$ cat config.mk
export PLATFORM = ihp-sg13g2
export DESIGN_NAME = accel_bus_scheduler
export DESIGN_NICKNAME = d
export VERILOG_FILES = /design/src/rtl/accel_bus_scheduler.sv
export SDC_FILE = /design/constraint.sdc
export NUM_CORES = 1
export LEC_CHECK = 0
export ABC_AREA = 1
export BUFFER_PORTS_ARGS = -buffer_cell sg13g2_buf_4
export CELL_PAD_IN_SITES_DETAIL_PLACEMENT = 2
export CELL_PAD_IN_SITES_GLOBAL_PLACEMENT = 2
export CORE_MARGIN = 20
export CORE_UTILIZATION = 36
export CTS_BUF_LIST = sg13g2_buf_16
export CTS_CLUSTER_SIZE = 5
export DETAILED_ROUTE_END_ITERATION = 10
export GPL_TIMING_DRIVEN = 0
export PLACE_DENSITY_LB_ADDON = 0.25
export SLEW_MARGIN = 20
export SYNTH_ARGS = -nofsm -noshare
export SYNTH_HDL_FRONTEND = slang
export SYNTH_SLANG_ARGS = --single-unit
$ cat constraint.sdc
create_clock -name clk -period 1.6 [get_ports clk]
set_input_delay 0.08 -clock clk [delete_from_list [all_inputs] [get_ports clk]]
set_output_delay 0.08 -clock clk [all_outputs]
set_load 0.05 [all_outputs]
$ cat src/rtl/accel_bus_scheduler.sv
// Round-robin time-sharing of the RAM data bus among the FFT, FIR and IIR accelerators,
// with burst/stall-bounded grants and a one-cycle all-off turnaround between grants.
module accel_bus_scheduler #(
  parameter int unsigned BURST_LEN   = 16,
  parameter int unsigned STALL_LIMIT = 8
) (
  input  logic       clk,
  input  logic       reset,
  input  logic       fft_req,
  input  logic       fir_req,
  input  logic       iir_req,
  input  logic       xfer_active,
  output logic       fft_enable,
  output logic       fir_enable,
  output logic       iir_enable,
  output logic [1:0] owner,
  output logic [7:0] burst_count,
  output logic       busy
);

  typedef enum logic [1:0] {IDLE, GRANT, GAP} state_t;

  localparam logic [7:0] BURST_MAX = 8'(BURST_LEN);
  localparam logic [7:0] STALL_MAX = 8'(STALL_LIMIT);

  // Requester index: 0 = FFT, 1 = FIR, 2 = IIR; owner code is index + 1.
  function automatic logic [1:0] next_idx(input logic [1:0] i);
    return (i == 2'd2) ? 2'd0 : i + 2'd1;
  endfunction

  function automatic logic req_at(input logic [1:0] i, input logic [2:0] r);
    case (i)
      2'd0:    return r[0];
      2'd1:    return r[1];
      2'd2:    return r[2];
      default: return 1'b0;
    endcase
  endfunction

  state_t     state_q, state_d;
  logic [1:0] ptr_q, ptr_d;
  logic [7:0] stall_q, stall_d;
  logic [7:0] burst_d;
  logic [1:0] owner_d;
  logic [2:0] en_d;
  logic       busy_d;
  logic [2:0] req;
  logic [1:0] c0, c1, c2;
  logic       pick_valid;
  logic [1:0] pick_idx;
  logic [1:0] owner_idx;

  assign req       = {iir_req, fir_req, fft_req};
  assign owner_idx = owner - 2'd1;
  assign c0        = ptr_q;
  assign c1        = next_idx(c0);
  assign c2        = next_idx(c1);

  // NOTE: every signal assigned in always_comb gets a default first, so no path infers a latch.
  always_comb begin
    pick_valid = 1'b1;
    pick_idx   = c0;
    if (req_at(c0, req))      pick_idx = c0;
    else if (req_at(c1, req)) pick_idx = c1;
    else if (req_at(c2, req)) pick_idx = c2;
    else                      pick_valid = 1'b0;
  end

  // State register; the registered outputs live here too so they reset asynchronously.
  // NOTE: sequential state uses non-blocking (<=) so all flops update together at the edge.
  always_ff @(posedge clk or negedge reset) begin
    if (!reset) begin
      state_q     <= IDLE;
      ptr_q       <= 2'd0;
      stall_q     <= 8'd0;
      owner       <= 2'd0;
      burst_count <= 8'd0;
      fft_enable  <= 1'b0;
      fir_enable  <= 1'b0;
      iir_enable  <= 1'b0;
      busy        <= 1'b0;
    end else begin
      state_q     <= state_d;
      ptr_q       <= ptr_d;
      stall_q     <= stall_d;
      owner       <= owner_d;
      burst_count <= burst_d;
      fft_enable  <= en_d[0];
      fir_enable  <= en_d[1];
      iir_enable  <= en_d[2];
      busy        <= busy_d;
    end
  end

  // Next-state logic. IDLE and GAP arbitrate identically; GAP exists only to force the off-cycle.
  always_comb begin
    state_d = state_q;
    ptr_d   = ptr_q;
    stall_d = stall_q;
    burst_d = burst_count;
    owner_d = owner;
    unique case (state_q)
      IDLE, GAP: begin
        if (pick_valid) begin
          state_d = GRANT;
          owner_d = pick_idx + 2'd1;
          burst_d = 8'd0;
          stall_d = 8'd0;
        end else begin
          state_d = IDLE;
        end
      end
      GRANT: begin
        if (xfer_active) begin
          burst_d = burst_count + 8'd1;
          stall_d = 8'd0;
        end else begin
          stall_d = stall_q + 8'd1;
        end
        // Any combination of causes collapses into one release.
        if (burst_d == BURST_MAX || stall_d == STALL_MAX || !req_at(owner_idx, req)) begin
          state_d = GAP;
          owner_d = 2'd0;
          ptr_d   = next_idx(owner_idx);
        end
      end
      default: state_d = IDLE;
    endcase
  end

  // Output decode of the next owner; registered alongside the state.
  always_comb begin
    en_d   = 3'b000;
    busy_d = 1'b0;
    case (owner_d)
      2'd1:    en_d = 3'b001;
      2'd2:    en_d = 3'b010;
      2'd3:    en_d = 3'b100;
      default: en_d = 3'b000;
    endcase
    busy_d = (owner_d != 2'd0);
  end

endmodule

Yosys cells after proc, flatten, opt, wreduce, memory -nomap -nowiden. Cells that the tools add are included.

Output and inout bits: 14. Word-level logic and storage cells: 77. Input port bits: 6. Flip-flop bits (word level): 26.

Equality and inequality tests: 17. Add/sub/neg operators: 7. Muxes and demuxes: 31. Reductions and logical operators: 13.

Operators with widths (number): 8-bit 2-to-1 mux (5); 8-bit one-hot mux with 2 select lines (2); 2-bit 2-to-1 mux (9); 8-bit by 1-bit adder with 8-bit output, second input constant (2); 2-bit equality test, second input constant (7); 2-bit by 1-bit equality test with 1-bit output, second input constant (6); 1-bit one-hot mux with 3 select lines (4); 2-bit zero test (5); 3-bit one-hot mux with 3 select lines (1); 2-bit by 1-bit adder with 2-bit output, second input constant (4); 8-bit by 4-bit equality test with 1-bit output, second input constant (1); 8-bit by 5-bit equality test with 1-bit output, second input constant (1); 1-bit 2-to-1 mux (8); 2-bit one-hot mux with 2 select lines (2); 2-bit inequality test, second input constant (2); 2-bit AND reduction (2); 2-bit nonzero test (2); 1-bit logical OR (2); 2-bit OR reduction (1); 2-bit by 1-bit subtractor with 2-bit output, second input constant (1); 1-bit zero test (1).

Depth between registers and ports, before layout. Gate-level depths: netlist (run 1).

Depth in word-level cells: 16. Gate-level depth with buffers: 13.

Least setup slack after synthesis (run 1). OpenSTA, ideal clock, no wires.

Path kind: register to register. From: register burst_count[0]. To: register fft_enable. Period minus slack after synthesis: 1.451 ns. Stages on the path, launching flop included: 14. Setup slack: 0.149 ns. Buffers on the path: 0. Setup time: 0.119 ns. Required time: 1.481 ns. Arrival: 1.332 ns. Cell sequence: dfrbpq_1 > nand2_2 > nor3_2 > nand3_1 > nor2_2 > nand2_1 > nand2_1 > nand2_2 > nand2_2 > nand3_1 > nand2_2 > nand2_1 > nand2b_2 > nor2_1.

Longest elaborated chain between the ends: 10. Elaborated cells on any way between the ends: 12.

Ends and longest elaborated chain: start, declared (RTL line 17) `output logic [7:0] burst_count,`; start signal, assigned (RTL line 87) `burst_count <= burst_d;`; 8-bit by 1-bit adder with 8-bit output (RTL line 115) `burst_d = burst_count + 8'd1;`; 8-bit 2-to-1 mux * (RTL line 114) `if (xfer_active) begin`; 8-bit 2-to-1 mux * (RTL line 102) `unique case (state_q)`; 8-bit by 5-bit equality test with 1-bit output * (RTL line 121) `if (burst_d == BURST_MAX || stall_d == STALL_MAX || !req_at(owner_idx, req)) begin`; 1-bit logical OR * (2 in a row) (RTL line 121); 2-bit 2-to-1 mux * (RTL line 121); 2-bit one-hot mux with 2 select lines * (RTL line 102); named net owner_d[1] (RTL line 44) `logic [1:0] owner_d;`; 2-bit equality test or 2-bit by 1-bit equality test with 1-bit output (tied branches) (RTL line 135) `case (owner_d)`; 3-bit one-hot mux with 3 select lines * (RTL line 135); named net en_d[0] (RTL line 45) `logic [2:0] en_d;`; end signal, assigned (RTL line 88) `fft_enable <= en_d[0];`; end, declared (RTL line 13) `output logic fft_enable,`.

The timed path passes the listed nets; every way through them passes the cells marked *. The select of a mux whose other input is x is not followed. A chain may end at the register's enable or synchronous reset.

Worst setup path in the final report (run 1).
From: register ptr_q[1], in the netlist c0[1]. To: register fir_enable.

Longest elaborated chain between the ends: 16. Elaborated cells on any way between the ends: 32.

Ends and longest elaborated chain: start, declared (RTL line 41) `logic [1:0] ptr_q, ptr_d;`; start signal, assigned (RTL line 84) `ptr_q <= ptr_d;`; 2-bit by 1-bit adder with 2-bit output or 2-bit equality test (tied branches) (RTL line 28, 32); 2-bit 2-to-1 mux (RTL line 28) `return (i == 2'd2) ? 2'd0 : i + 2'd1;`; 2-bit by 1-bit adder with 2-bit output or 2-bit equality test (tied branches) (RTL line 28, 32); 2-bit 2-to-1 mux (RTL line 28); 2-bit equality test, or another cell as far along (RTL line 32) `case (i)`; 1-bit one-hot mux with 3 select lines (RTL line 32); 1-bit 2-to-1 mux (RTL line 64) `else if (req_at(c1, req)) pick_idx = c1;`; 1-bit 2-to-1 mux (RTL line 63) `if (req_at(c0, req)) pick_idx = c0;`; (+2 left out); 2-bit 2-to-1 mux (RTL line 63); 2-bit by 1-bit adder with 2-bit output (RTL line 106) `owner_d = pick_idx + 2'd1;`; 2-bit 2-to-1 mux * (RTL line 104) `if (pick_valid) begin`; 2-bit one-hot mux with 2 select lines * (RTL line 102); named net owner_d[0] (RTL line 44); 2-bit equality test or 2-bit by 1-bit equality test with 1-bit output (tied branches) (RTL line 135); 3-bit one-hot mux with 3 select lines * (RTL line 135); named net en_d[1] (RTL line 45); end signal, assigned (RTL line 89) `fir_enable <= en_d[1];`; end, declared (RTL line 14) `output logic fir_enable,`.

Marked as above.

==> parameters.txt, run 1 <==
Parameter                              Value

Status
  Run status ... finished clean

Placed design
  Routability congestion estimate from global placement ... 0.484
  Total placed cells including tap cells ... a little over 200
  Half-perimeter wire length after detailed placement ... ~4.3 mm
  Cell area after placement ... 0.00292 mm^2
  Port-buffer cells ... 19

Floorplanning
  I/O pin cnt ... 20
  Standard cell core area ... around 0.0067 mm^2
  Well Taps ... 0
  Initial Utilization ... around two fifths
  Chip width ... around 130 um
  Count of standard-cell rows ... 21
  Total Die Area ... 0.0156 mm^2
  Height of the die ... 125 um

Routing
  Number of antenna-violating nets in the routed design ... 0
  Wl on Metal2 ... 3.22 mm
  Count of routing violations after the opening detailed-route iteration ... 55
  Final WL ... ~5.5 mm
  Detail Route Metal3 WL ... 2.23 mm
  Final routed wire length divided by cell count ... 24.9 um
  Detailed-route vias per instance ... between 5 and 6
  DR pass1 iterations ... 4
  Routed Metal4 length ... 41 um
  Vias after detailed routing ... ~1.3k
  DRC ... 0

Setup path
  Crit Reg-Reg Startpoint ... c0[1]$_DFFE_PN0P_
  Minimum setup slack among reg-to-reg paths ... roughly 130 ps
  Start point of the critical path ... c0[1]$_DFFE_PN0P_
  Required time at the endpoint of the critical path ... between 1500 and 2000 ps
  Worst setup path class ... reg2reg
  Data arrival time of the worst path ... 1490 ps
  Largest driver fanout on the critical path ... 8
  End point of the critical path ... fir_enable$_DFF_PN0_
  Worst setup SP type ... flop
  Worst Reg-to-Reg Cells ... 15
  Type of destination of the critical path ... flop
  End of the worst register-to-register path ... fir_enable$_DFF_PN0_

Timing
  RSZ-0062 raised after global routing ... false
  Maximum clock skew at final layout ... 2.83 ps
  Pins over their fanout limit ... 0
  Slew Viols, Final ... 0
  Final setup violation count ... 0
  Worst slack on hold paths ... 225 ps
  Number of failing hold endpoints at the final stage ... 0
  Fmax ... between 600 and 700 MHz
  Minimum clock period ... roughly 1500 ps
  Period utilization ... 91.6%
  Relative slew margins ... 86.2%
  Worst Tran Pin Value ... approximately 350 ps

Clock tree
  CTS clk-pin slew, worst paths ... 20 ps
  H-tree levels ... 2
  Num CTS Buffers ... 5
  Number of buffers on the longest clock path ... 2
  CTS Root Buffer Type ... buf_16
  Sink count of the clock tree ... 26
  Clock tree from TritonCTS ... done
  Clock latency reported for the late side of the worst-skew pair ... 140 ps
  Total of hold buffers inserted after clock tree synthesis ... 0

Final layout
  Area growth syn-to-layout ... 24.3%
  Fillers ... 435
  Post-layout utilization of the core ... 48.2%
  Total number of nets in the final design ... ~230
  Finished Cell Area ... 0.00324 mm^2
  Leading cell type in the layout, fill and taps excluded ... nand2_1
  Commonest non-fill, non-tap cells in the layout ... nand2_1 (36), inv_1 (27), dfrbpq_1 (25)
  Number of antenna diodes ... 0
  Fraction of final layout cells with drive strength greater than 1 ... 21.7%
  Final instance count without filler cells ... 221

Yosys
  Top cell type's share of synthesized area ... 49.0%
  Synth warnings ... 1
  Mean post-synth cell area ... 14.3 um^2
  Cell type with the largest total area after synthesis ... dfrbpq_1
  Net count of the mapped netlist ... 188
  Synth Cell Area ... 0.00260 mm^2
  Most frequently used flop master after synthesis ... dfrbpq_1
  Number of synthesized register bits ... 26
  Top cells by area, synth ... dfrbpq_1 (49%), nand2_1 (10%), o21ai_1 (7.3%)
  Synthesized instance count ... 182
  Distinct cell type count of the synthesized netlist ... 24
  Portion of the post-synthesis area used by sequential elements ... between 40% and 50%

Power
  Leakage power figure ... 0.234 uW
  Power Density ... 873 mW/mm^2
  Maximum vdd ir drop ... 0.0337 V

Hold path
  Number of cells traversed by the worst hold path ... 4
  Worst min path class ... in2reg

Global route
  Antenna violations before repair ... 0
  GRT Overall Usage ... 5.03%
  Remaining global-route overflow ... 0
  Via count of the first global-routing pass ... 1403
  Global-route wire length before repair ... 8.81 mm
  Largest net degree at the start of global routing ... 9

Flow run
  Max capacitance violation total ... 0
==> worst max-delay path: stages, from the launching register on <==
cell	delay, ps
dfrbpq_1	180
buf_8	70
buf_4	100
nor2_1	60
nand2_1	60
nand2_2	70
nor2_2	80
nand4_1	100
o21ai_1	110
buf_2	110
nand2_2	60
buf_2	120
nand2_2	80
nand2_1	90
nand2b_2	40
nor2_1	30
==> layout make-up <==
class                           count  area (um^2)  share of cell area, %
Clock buffer                        5          227                   7.01
Sequential cell                    26         1280                   39.4
Timing Repair Buffer               32          383                   11.8
Clock inverter                      2         10.9                  0.337
Buffer                              2         32.7                   1.01
Inverter                           26          143                   4.43
Multi-Input combinational cell    128         1160                   36.0
==> state kept, by name, summed over array words and instances, names as in the netlist <==
register     flops
fft_enable       1
c0               2
state_q          2
fir_enable       1
burst_count      8
busy             1
stall_q          8
iir_enable       1
owner            2
==> Yosys cell counts (2+ instances only) <==
master and n:
a21oi_1 7, a21oi_2 2, a22oi_1 2, dfrbpq_1 26, inv_1 25, nand2_1 37, nand2_2 5, nand2b_1 2
nand2b_2 2, nand3_1 14, nand3b_1 2, nand4_1 3, nor2_1 18, nor2_2 2, nor3_1 3, nor3_2 2
o21ai_1 21, xnor2_1 3
==> metal layers <==
layer / GRT usage [%] / vias up / part of all wire [%]
Metal1: - / 697 / -
Metal2: 13.6 / 579 / 59
Metal3: 7.35 / 8 / 41
Metal4: 0 / 0 / 0.75
Metal5: 0 / - / 0
==> cells by family after synthesis <==
kind of cell / after synthesis / synth area share, %
AO/OA/AOI/OAI: 32 / 11.7
XOR/XNOR: 4 / 2.23
flip-flops: 26 / 49.0
buffers and inverters: 28 / 6.76
AND/OR/NAND/NOR: 92 / 30.3
==> power by group <==
part	switching, uW	internal (uW)
logic	632	349
clock network	193	459
registers	72.8	1120
==> metrics by stage <==
stage / worst slack [ps] / TNS, ps / total power, uW
finish: 134 / 0 / 2830
global route: 5.65 / 0 / 2990
CTS: 8.68 / 0 / 2820
detailed placement: -258 / -2650 / 2130
global placement: 132 / 0 / 2080
floorplan: 149 / 0 / 1820
==> timing repair <==
| item | in CTS | in global routing |
|---|---|---|
| gates cloned | 0 | 0 |
| setup endpoints to repair | 21 | 20 |
| pin swaps | 2 | 4 |
| setup buffers | 2 | 5 |
| gates resized for setup | 3 | 5 |
==> worst min-delay path by stage <==
stage	start	to	slack [ps]
2_1_floorplan	reset	burst_count[0]$_DFFE_PN0P_	180
3_3_place_gp	burst_count[7]$_DFFE_PN0P_	burst_count[7]$_DFFE_PN0P_	310
3_5_place_dp	stall_q[7]$_DFFE_PN0P_	stall_q[7]$_DFFE_PN0P_	320
4_1_cts	xfer_active	burst_count[0]$_DFFE_PN0P_	220
5_1_grt	xfer_active	burst_count[0]$_DFFE_PN0P_	240
6_report	xfer_active	burst_count[0]$_DFFE_PN0P_	220
Power figures use the tool's default switching activity.
==> run 2, diff against run 1 <==
- CELL_PAD_IN_SITES_DETAIL_PLACEMENT: 2 -> default
- CELL_PAD_IN_SITES_GLOBAL_PLACEMENT: 2 -> default
- CORE_UTILIZATION: 36 -> 55
==> run 2 against run 1 <==
  * Critical endpoint is now stall_q[7]$_DFFE_PN0P_
  * Cell area up 0.39%
  * Critical path type unchanged
  * Critical path depth down 3
  * Sequential power about the same
  * Worst hold slack better by 2.2 ps
  * Routed wire length down 10%
  * Count of clock-buffer cells in the layout unchanged
  * Global-route usage up 0.87 points
  * Non-clock buffer count up 2
==> parameters.txt, run 2 (synthesized netlist as in run 1, its figures left out) <==
Parameter                              Value

Power
  Switching part of the total power ... 31.5% (was 31.8%)
  Net switching power ... 882 uW (was 898 uW)
  Logic pwr share ... 34.5% (was 34.7%)
  Part of the power in registers ... 42.4% (was 42.2%)
  Power Density ... 862 mW/mm^2 (was 873 mW/mm^2)
  Clock network fraction of design power ... 23.0% (was 23.1%)
  Leakage power figure ... 0.0980 uW (was 0.234 uW)
  Internal power of the cells ... 1920 uW (was 1930 uW)
  Maximum vdd ir drop ... 0.00622 V (was 0.0337 V)
  PnR Total Power ... 2800 uW (was 2830 uW)

Routing
  Vias after detailed routing ... 1334 (was 1284)
  DRC ... 0 (unchanged)
  Number of antenna-violating nets in the routed design ... 0 (unchanged)
  Detailed-route vias per instance ... 5.98 (was 5.81)
  Final WL ... 4.95 mm (was 5.49 mm)
  Count of routing violations after the opening detailed-route iteration ... 87 (was 55)
  Final routed wire length divided by cell count ... 22.2 um (was 24.9 um)
  DR pass1 iterations ... 4 (unchanged)

Setup path
  Worst setup path class ... reg2reg (unchanged)
  Worst setup SP type ... flop (unchanged)
  Critical Path, Cell by Cell ... buf_8 -> buf_4 -> nor2_1 -> nand2_1 -> nand2_2 -> nor2_2 -> nand4_1 -> o21ai_1 -> nand2_2 -> buf_2 -> buf_1 -> o21ai_1 (was buf_8 -> buf_4 -> nor2_1 -> nand2_1 -> nand2_2 -> nor2_2 -> nand4_1 -> o21ai_1 -> buf_2 -> nand2_2 -> buf_2 -> nand2_2 -> nand2_1 -> nand2b_2 -> nor2_1)
  Minimum setup slack among reg-to-reg paths ... 90 ps (was 130 ps)
  Required time at the endpoint of the critical path ... 1590 ps (was 1620 ps)
  Critical Path Slowest Stage Cell ... dfrbpq_1 (unchanged)
  CP delay by family, top ... simple AND/OR/NAND/NOR gates (unchanged)
  Largest driver fanout on the critical path ... 8 (unchanged)
  Buffering stage count on the worst path with inverters included ... 4 (unchanged)
  Data arrival time of the worst path ... 1500 ps (was 1490 ps)
  CP max stage delay ... 180 ps (about the same)
  Start point of the critical path ... c0[1]$_DFFE_PN0P_ (unchanged)
  Type of destination of the critical path ... flop (unchanged)
  Crit Reg-Reg Startpoint ... c0[1]$_DFFE_PN0P_ (unchanged)

Placed design
  Total placed cells including tap cells ... 207 (unchanged)
  Routability congestion estimate from global placement ... 0.485 (was 0.484)
  Port-buffer cells ... 19 (unchanged)
  Half-perimeter wire length after detailed placement ... 3.74 mm (was 4.28 mm)

Floorplanning
  Well Taps ... 0 (unchanged)
  Total Die Area ... 0.0118 mm^2 (was 0.0156 mm^2)
  Chip width ... 109 um (was 125 um)
  Standard cell core area ... 0.00438 mm^2 (was 0.00671 mm^2)
  Count of standard-cell rows ... 17 (was 21)
  Initial Utilization ... 59.4% (was 38.8%)
  Height of the die ... 109 um (was 125 um)
  I/O pin cnt ... 20 (unchanged)

Timing
  Period utilization ... 94.3% (was 91.6%)
  Maximum clock skew at final layout ... 1.94 ps (was 2.83 ps)
  Setup TNS Final ... 0 ps (unchanged)
  Relative slew margins ... 85.9% (was 86.2%)
  Fmax ... 663 MHz (was 682 MHz)
  Final setup violation count ... 0 (unchanged)
  Slew Viols, Final ... 0 (unchanged)
  Pins over their fanout limit ... 0 (unchanged)
  Minimum clock period ... 1510 ps (was 1470 ps)
  Worst Tran Pin Value ... 354 ps (was 345 ps)
  Worst slack on hold paths ... 227 ps (was 225 ps)
  Number of failing hold endpoints at the final stage ... 0 (unchanged)

Global route
  GRT Overall Usage ... 5.90% (was 5.03%)
  Largest net degree at the start of global routing ... 9 (unchanged)
  Antenna violations before repair ... 0 (unchanged)
  Remaining global-route overflow ... 0 (unchanged)
  Via count of the first global-routing pass ... 1292 (was 1403)
  Global-route wire length before repair ... 7.90 mm (was 8.81 mm)

Clock tree
  CTS clk-pin slew, worst paths ... 20 ps (about the same)
  CTS Root Buffer Type ... buf_16 (unchanged)
  Sink count of the clock tree ... 26 (unchanged)
  H-tree levels ... 2 (unchanged)
  Number of buffers on the longest clock path ... 2 (unchanged)
  Num CTS Buffers ... 5 (unchanged)
  Clock latency reported for the late side of the worst-skew pair ... 130 ps (was 140 ps)
  Clock tree from TritonCTS ... done (unchanged)

Final layout
  Fillers ... 188 (was 435)
  Fraction of final layout cells with drive strength greater than 1 ... 20.6% (was 21.7%)
  Number of antenna diodes ... 0 (unchanged)
  Biggest registers after layout ... burst_count x8, stall_q x8 (unchanged)
  Commonest non-fill, non-tap cells in the layout ... nand2_1 (35), inv_1 (27), dfrbpq_1 (25) (was nand2_1 (36), inv_1 (27), dfrbpq_1 (25))
  Leading cell type in the layout, fill and taps excluded ... nand2_1 (unchanged)
  Final instance count without filler cells ... 223 (was 221)
  Area growth syn-to-layout ... 24.8% (was 24.3%)
  Total number of nets in the final design ... 229 (was 227)

Status
  Run status ... finished clean (unchanged)

Hold path
  Worst min path class ... in2reg (unchanged)
  Hold Crit Start ... xfer_active (unchanged)

Flow run
  Max capacitance violation total ... 0 (unchanged)
-- run 2: cell count changes in the layout (fill, tap and decap cells not counted), sizes merged --
cell | previous run | this run
buf | 39 | 41
-- run 2: what timing repair did --
action,CTS,global route
endpoints found under the setup margin,15,16
hold buffers,0,0
setup buffers,4,6
pin swaps,2,6
resized for setup,2,5
-- run 2: area by class of cell --
cell class,instances,area [um^2],share of cell area [%]
Buffer,2,32.7,1.01
Clock buffer,5,227,6.98
Clock inverter,2,10.9,0.335
Inverter,26,143,4.41
Multi-Input combinational cell,128,1170,35.9
Sequential cell,26,1280,39.3
Timing Repair Buffer,34,392,12.1
-- run 2: worst register-to-register path, stage delays in order, from the launching register on --
cell      delay, ps
dfrbpq_1        180
buf_8            70
buf_4           100
nor2_1           80
nand2_1          60
nand2_2          60
nor2_2           70
nand4_1         100
o21ai_1         180
nand2_2          90
buf_2           100
buf_1           150
o21ai_1         130
-- run 2: power groups by stage --
stage,Clock (uW),Sequential [uW],Combinational (uW)
final,645,1190,967
after global routing,676,1200,1050
after CTS,651,1190,946
after detailed placement,0,1190,906
after global placement,0,1190,859
after floorplan,0,1320,502
-- run 2: path summary, 6_finish.rpt --
kind                                               to  depth (start not counted)
setup / recovery               stall_q[7]$_DFFE_PN0P_                         12
hold / removal             burst_count[0]$_DFFE_PN0P_                          4
setup reg to reg               stall_q[7]$_DFFE_PN0P_                         12
hold reg to reg                stall_q[0]$_DFFE_PN0P_                          1
max in group asynchronous  burst_count[0]$_DFFE_PN0P_                          3
min in group asynchronous      state_q[1]$_DFFE_PN0P_                          2
-- run 2: stage by stage --
stage	util (%)	cell area (um^2)	setup slack (ps)
floorplan	-	2600	149
global placement	65.7	2880	185
detailed placement	66.7	2920	-179
CTS	72.9	3190	25.3
global route	74.2	3250	-35.4
finish	74.2	3250	91.1
-- run 2: routing by layer --
layer / vias to the layer above / wire [um] / GRT usage (%) / part of all wire (%)
Metal2: 595 / 2910 / 16.7 / 59
Metal3: 45 / 1810 / 7.83 / 37
Metal5: - / 0 / 0 / 0
Metal1: 694 / - / - / -
Metal4: 0 / 228 / 0.362 / 4.6
==> run 3, diff against run 2 <==
- CORE_MARGIN: 20 -> 22
- SETUP_SLACK_MARGIN: default -> 0.05
==> run 3 against run 2 <==
  * Cell area is 0.89% higher
  * Flip-flop and latch count stayed put
  * Count of clock-buffer cells in the layout stayed put
  * Power is 0.55% lower
  * Final cell count is 1.3% higher
  * Maximum frequency is 4.8% higher
  * Sequential power hardly changed
  * Critical path depth stayed put
  * Via count is 0.52% lower
  * Worst hold slack worse by 4.0 ps
  * Routed wire length is 4.3% lower
  * Largest cell class unchanged
  * Largest power group unchanged
==> parameters.txt, run 3 (synthesized netlist as in run 1, its figures left out) <==
Parameter                              Value

Status
  Run status ... finished clean (unchanged)

Global route
  Largest net degree at the start of global routing ... 9 (unchanged)
  GRT Overall Usage ... 5.18% (was 5.90%)
  Global-route wire length before repair ... 7.45 mm (was 7.90 mm)
  Via count of the first global-routing pass ... 1282 (was 1292)
  Remaining global-route overflow ... 0 (unchanged)
  Antenna violations before repair ... 0 (unchanged)

Timing
  Pins over their fanout limit ... 0 (unchanged)
  Slew Viols, Final ... 0 (unchanged)
  Worst slack on hold paths ... 223 ps (was 227 ps)
  Fmax ... 695 MHz (was 663 MHz)
  Number of failing hold endpoints at the final stage ... 0 (unchanged)
  Minimum clock period ... 1440 ps (was 1510 ps)
  Period utilization ... 90.0% (was 94.3%)
  Maximum clock skew at final layout ... 1.06 ps (was 1.94 ps)
  RSZ-0062 raised after global routing ... true
  Relative slew margins ... 87.5% (was 85.9%)
  Final setup violation count ... 0 (unchanged)
  Worst Tran Pin Value ... 315 ps (was 354 ps)

Setup path
  Required time at the endpoint of the critical path ... 1610 ps (was 1590 ps)
  Type of destination of the critical path ... flop (unchanged)
  Largest driver fanout on the critical path ... 4 (was 8)
  Total number of cells along the worst setup path ... 12 (unchanged)
  Worst setup path class ... reg2reg (unchanged)
  Critical Path, Cell by Cell ... nand2_2 -> nor3_2 -> nand3_1 -> nor2_2 -> nand2_1 -> nand2_1 -> nand2_2 -> nand2_2 -> nand3_1 -> nand2_2 -> a21oi_2 -> nor2_1 (was buf_8 -> buf_4 -> nor2_1 -> nand2_1 -> nand2_2 -> nor2_2 -> nand4_1 -> o21ai_1 -> nand2_2 -> buf_2 -> buf_1 -> o21ai_1)
  Data arrival time of the worst path ... 1450 ps (was 1500 ps)
  Crit Reg-Reg Startpoint ... burst_count[0]$_DFFE_PN0P_ (was c0[1]$_DFFE_PN0P_)
  Critical Path Slowest Stage Cell ... dfrbpq_2 (was dfrbpq_1)
  Buffering stage count on the worst path with inverters included ... 0 (was 4)
  Most frequent CP cell ... nand2_2
  Worst setup SP type ... flop (unchanged)
  CP max stage delay ... 200 ps (was 180 ps)
  Start point of the critical path ... burst_count[0]$_DFFE_PN0P_ (was c0[1]$_DFFE_PN0P_)
  Worst Reg-to-Reg Cells ... 12 (unchanged)
  CP delay by family, top ... simple AND/OR/NAND/NOR gates (unchanged)

Routing
  Final WL ... 4.73 mm (was 4.95 mm)
  Detailed-route vias per instance ... 5.87 (was 5.98)
  Count of routing violations after the opening detailed-route iteration ... 105 (was 87)
  Routed Metal4 length ... 144 um (was 228 um)
  Final routed wire length divided by cell count ... 20.9 um (was 22.2 um)
  Vias after detailed routing ... 1327 (was 1334)
  Number of antenna-violating nets in the routed design ... 0 (unchanged)
  DR pass1 iterations ... 4 (unchanged)
  DRC ... 0 (unchanged)
  Detail Route Metal3 WL ... 1.93 mm (was 1.81 mm)
  Wl on Metal2 ... 2.66 mm (was 2.91 mm)

Clock tree
  H-tree levels ... 2 (unchanged)
  Clock latency reported for the late side of the worst-skew pair ... 130 ps (about the same)
  CTS clk-pin slew, worst paths ... 20 ps (about the same)
  Sink count of the clock tree ... 26 (unchanged)
  Num CTS Buffers ... 5 (unchanged)
  Number of buffers on the longest clock path ... 2 (unchanged)
  Clock tree from TritonCTS ... done (unchanged)
  CTS Root Buffer Type ... buf_16 (unchanged)

Final layout
  Number of antenna diodes ... 0 (unchanged)
  Leading cell type in the layout, fill and taps excluded ... nand2_1 (unchanged)
  Commonest non-fill, non-tap cells in the layout ... nand2_1 (35), inv_1 (27), dfrbpq_1 (25) (unchanged)
  Total number of nets in the final design ... 232 (was 229)
  Fraction of final layout cells with drive strength greater than 1 ... 21.7% (was 20.6%)
  Biggest registers after layout ... burst_count x8, stall_q x8 (unchanged)
  Area growth syn-to-layout ... 25.9% (was 24.8%)
  Finished Cell Area ... 0.00328 mm^2 (was 0.00325 mm^2)

Floorplanning
  Initial Utilization ... 55.7% (was 59.4%)
  Standard cell core area ... 0.00467 mm^2 (was 0.00438 mm^2)
  Total Die Area ... 0.0127 mm^2 (was 0.0118 mm^2)
  Chip width ... 113 um (was 109 um)
  Count of standard-cell rows ... 18 (was 17)
  Height of the die ... 113 um (was 109 um)
  Well Taps ... 0 (unchanged)
  I/O pin cnt ... 20 (unchanged)

Power
  Power Density ... 850 mW/mm^2 (was 862 mW/mm^2)
  Maximum vdd ir drop ... 0.00631 V (was 0.00622 V)
  Leakage power figure ... 0.112 uW (was 0.0980 uW)

Hold path
  Worst min path class ... in2reg (unchanged)
  Hold Crit Start ... xfer_active (unchanged)
  Number of cells traversed by the worst hold path ... 4 (unchanged)

Flow run
  Max capacitance violation total ... 0 (unchanged)

Placed design
  Routability congestion estimate from global placement ... 0.486 (was 0.485)
  Half-perimeter wire length after detailed placement ... 3.47 mm (was 3.74 mm)
  Port-buffer cells ... 19 (unchanged)
  Cell area after placement ... 0.00293 mm^2 (was 0.00292 mm^2)
## run 3: cell count changes in the layout (fill, tap and decap cells not counted), sizes merged
cell	change
buf	+3
## run 3: worst reg2reg max path: stages (launching register included)
cell,delay [ps]
dfrbpq_2,200
nand2_2,90
nor3_2,160
nand3_1,180
nor2_2,130
nand2_1,70
nand2_1,50
nand2_2,60
nand2_2,40
nand3_1,110
nand2_2,90
a21oi_2,80
nor2_1,70
## run 3: timing repair
action	in CTS	in global routing
setup buffers	4	8
resized for setup	2	8
hold buffers	0	0
setup endpoints to repair	20	20
pin swaps	2	7
## run 3: cell type report
| type | instances | area [um^2] |
|---|---|---|
| Clock buffer | 5 | 227 |
| Fill cell | 216 | 1390 |
| Clock inverter | 2 | 10.9 |
| Multi-Input combinational cell | 128 | 1170 |
| Timing Repair Buffer | 37 | 417 |
| Buffer | 2 | 32.7 |
| Inverter | 26 | 143 |
| Sequential cell | 26 | 1280 |
## run 3: worst paths after layout
check	end	slack (ps)
max in group asynchronous	burst_count[6]$_DFFE_PN0P_	1050
hold / removal	burst_count[0]$_DFFE_PN0P_	220
setup reg to reg	iir_enable$_DFF_PN0_	160
hold reg to reg	burst_count[1]$_DFFE_PN0P_	310
setup / recovery	iir_enable$_DFF_PN0_	160
min in group asynchronous	burst_count[7]$_DFFE_PN0P_	400
## run 3: routing by layer
metal | part of all wire, % | vias up | track usage [%]
Metal3 | 41 | 36 | 7.53
Metal1 | - | 698 | -
Metal4 | 3.0 | 0 | 0
Metal5 | 0 | - | 0
Metal2 | 56 | 593 | 14.1
## run 3: report_power, final
| group | internal, uW | total, uW | switching, uW |
|---|---|---|---|
| Clock | 459 | 643 | 184 |
| Combinational | 348 | 949 | 601 |
| Sequential | 1120 | 1190 | 73.6 |
## run 3: metrics by stage
| step | util [%] | setup slack [ps] | power (uW) | instances | setup TNS, ps |
|---|---|---|---|---|---|
| after global routing | 70.2 | -2.10 | 2910 | 226 | -2.10 |
| after global placement | 61.6 | 175 | 2050 | 201 | 0 |
| final | 70.2 | 161 | 2780 | 226 | 0 |
| after detailed placement | 62.7 | -182 | 2090 | 208 | -1150 |
| after floorplan | - | 149 | 1820 | 182 | 0 |
| after CTS | 68.5 | 62.2 | 2780 | 219 | 0 |
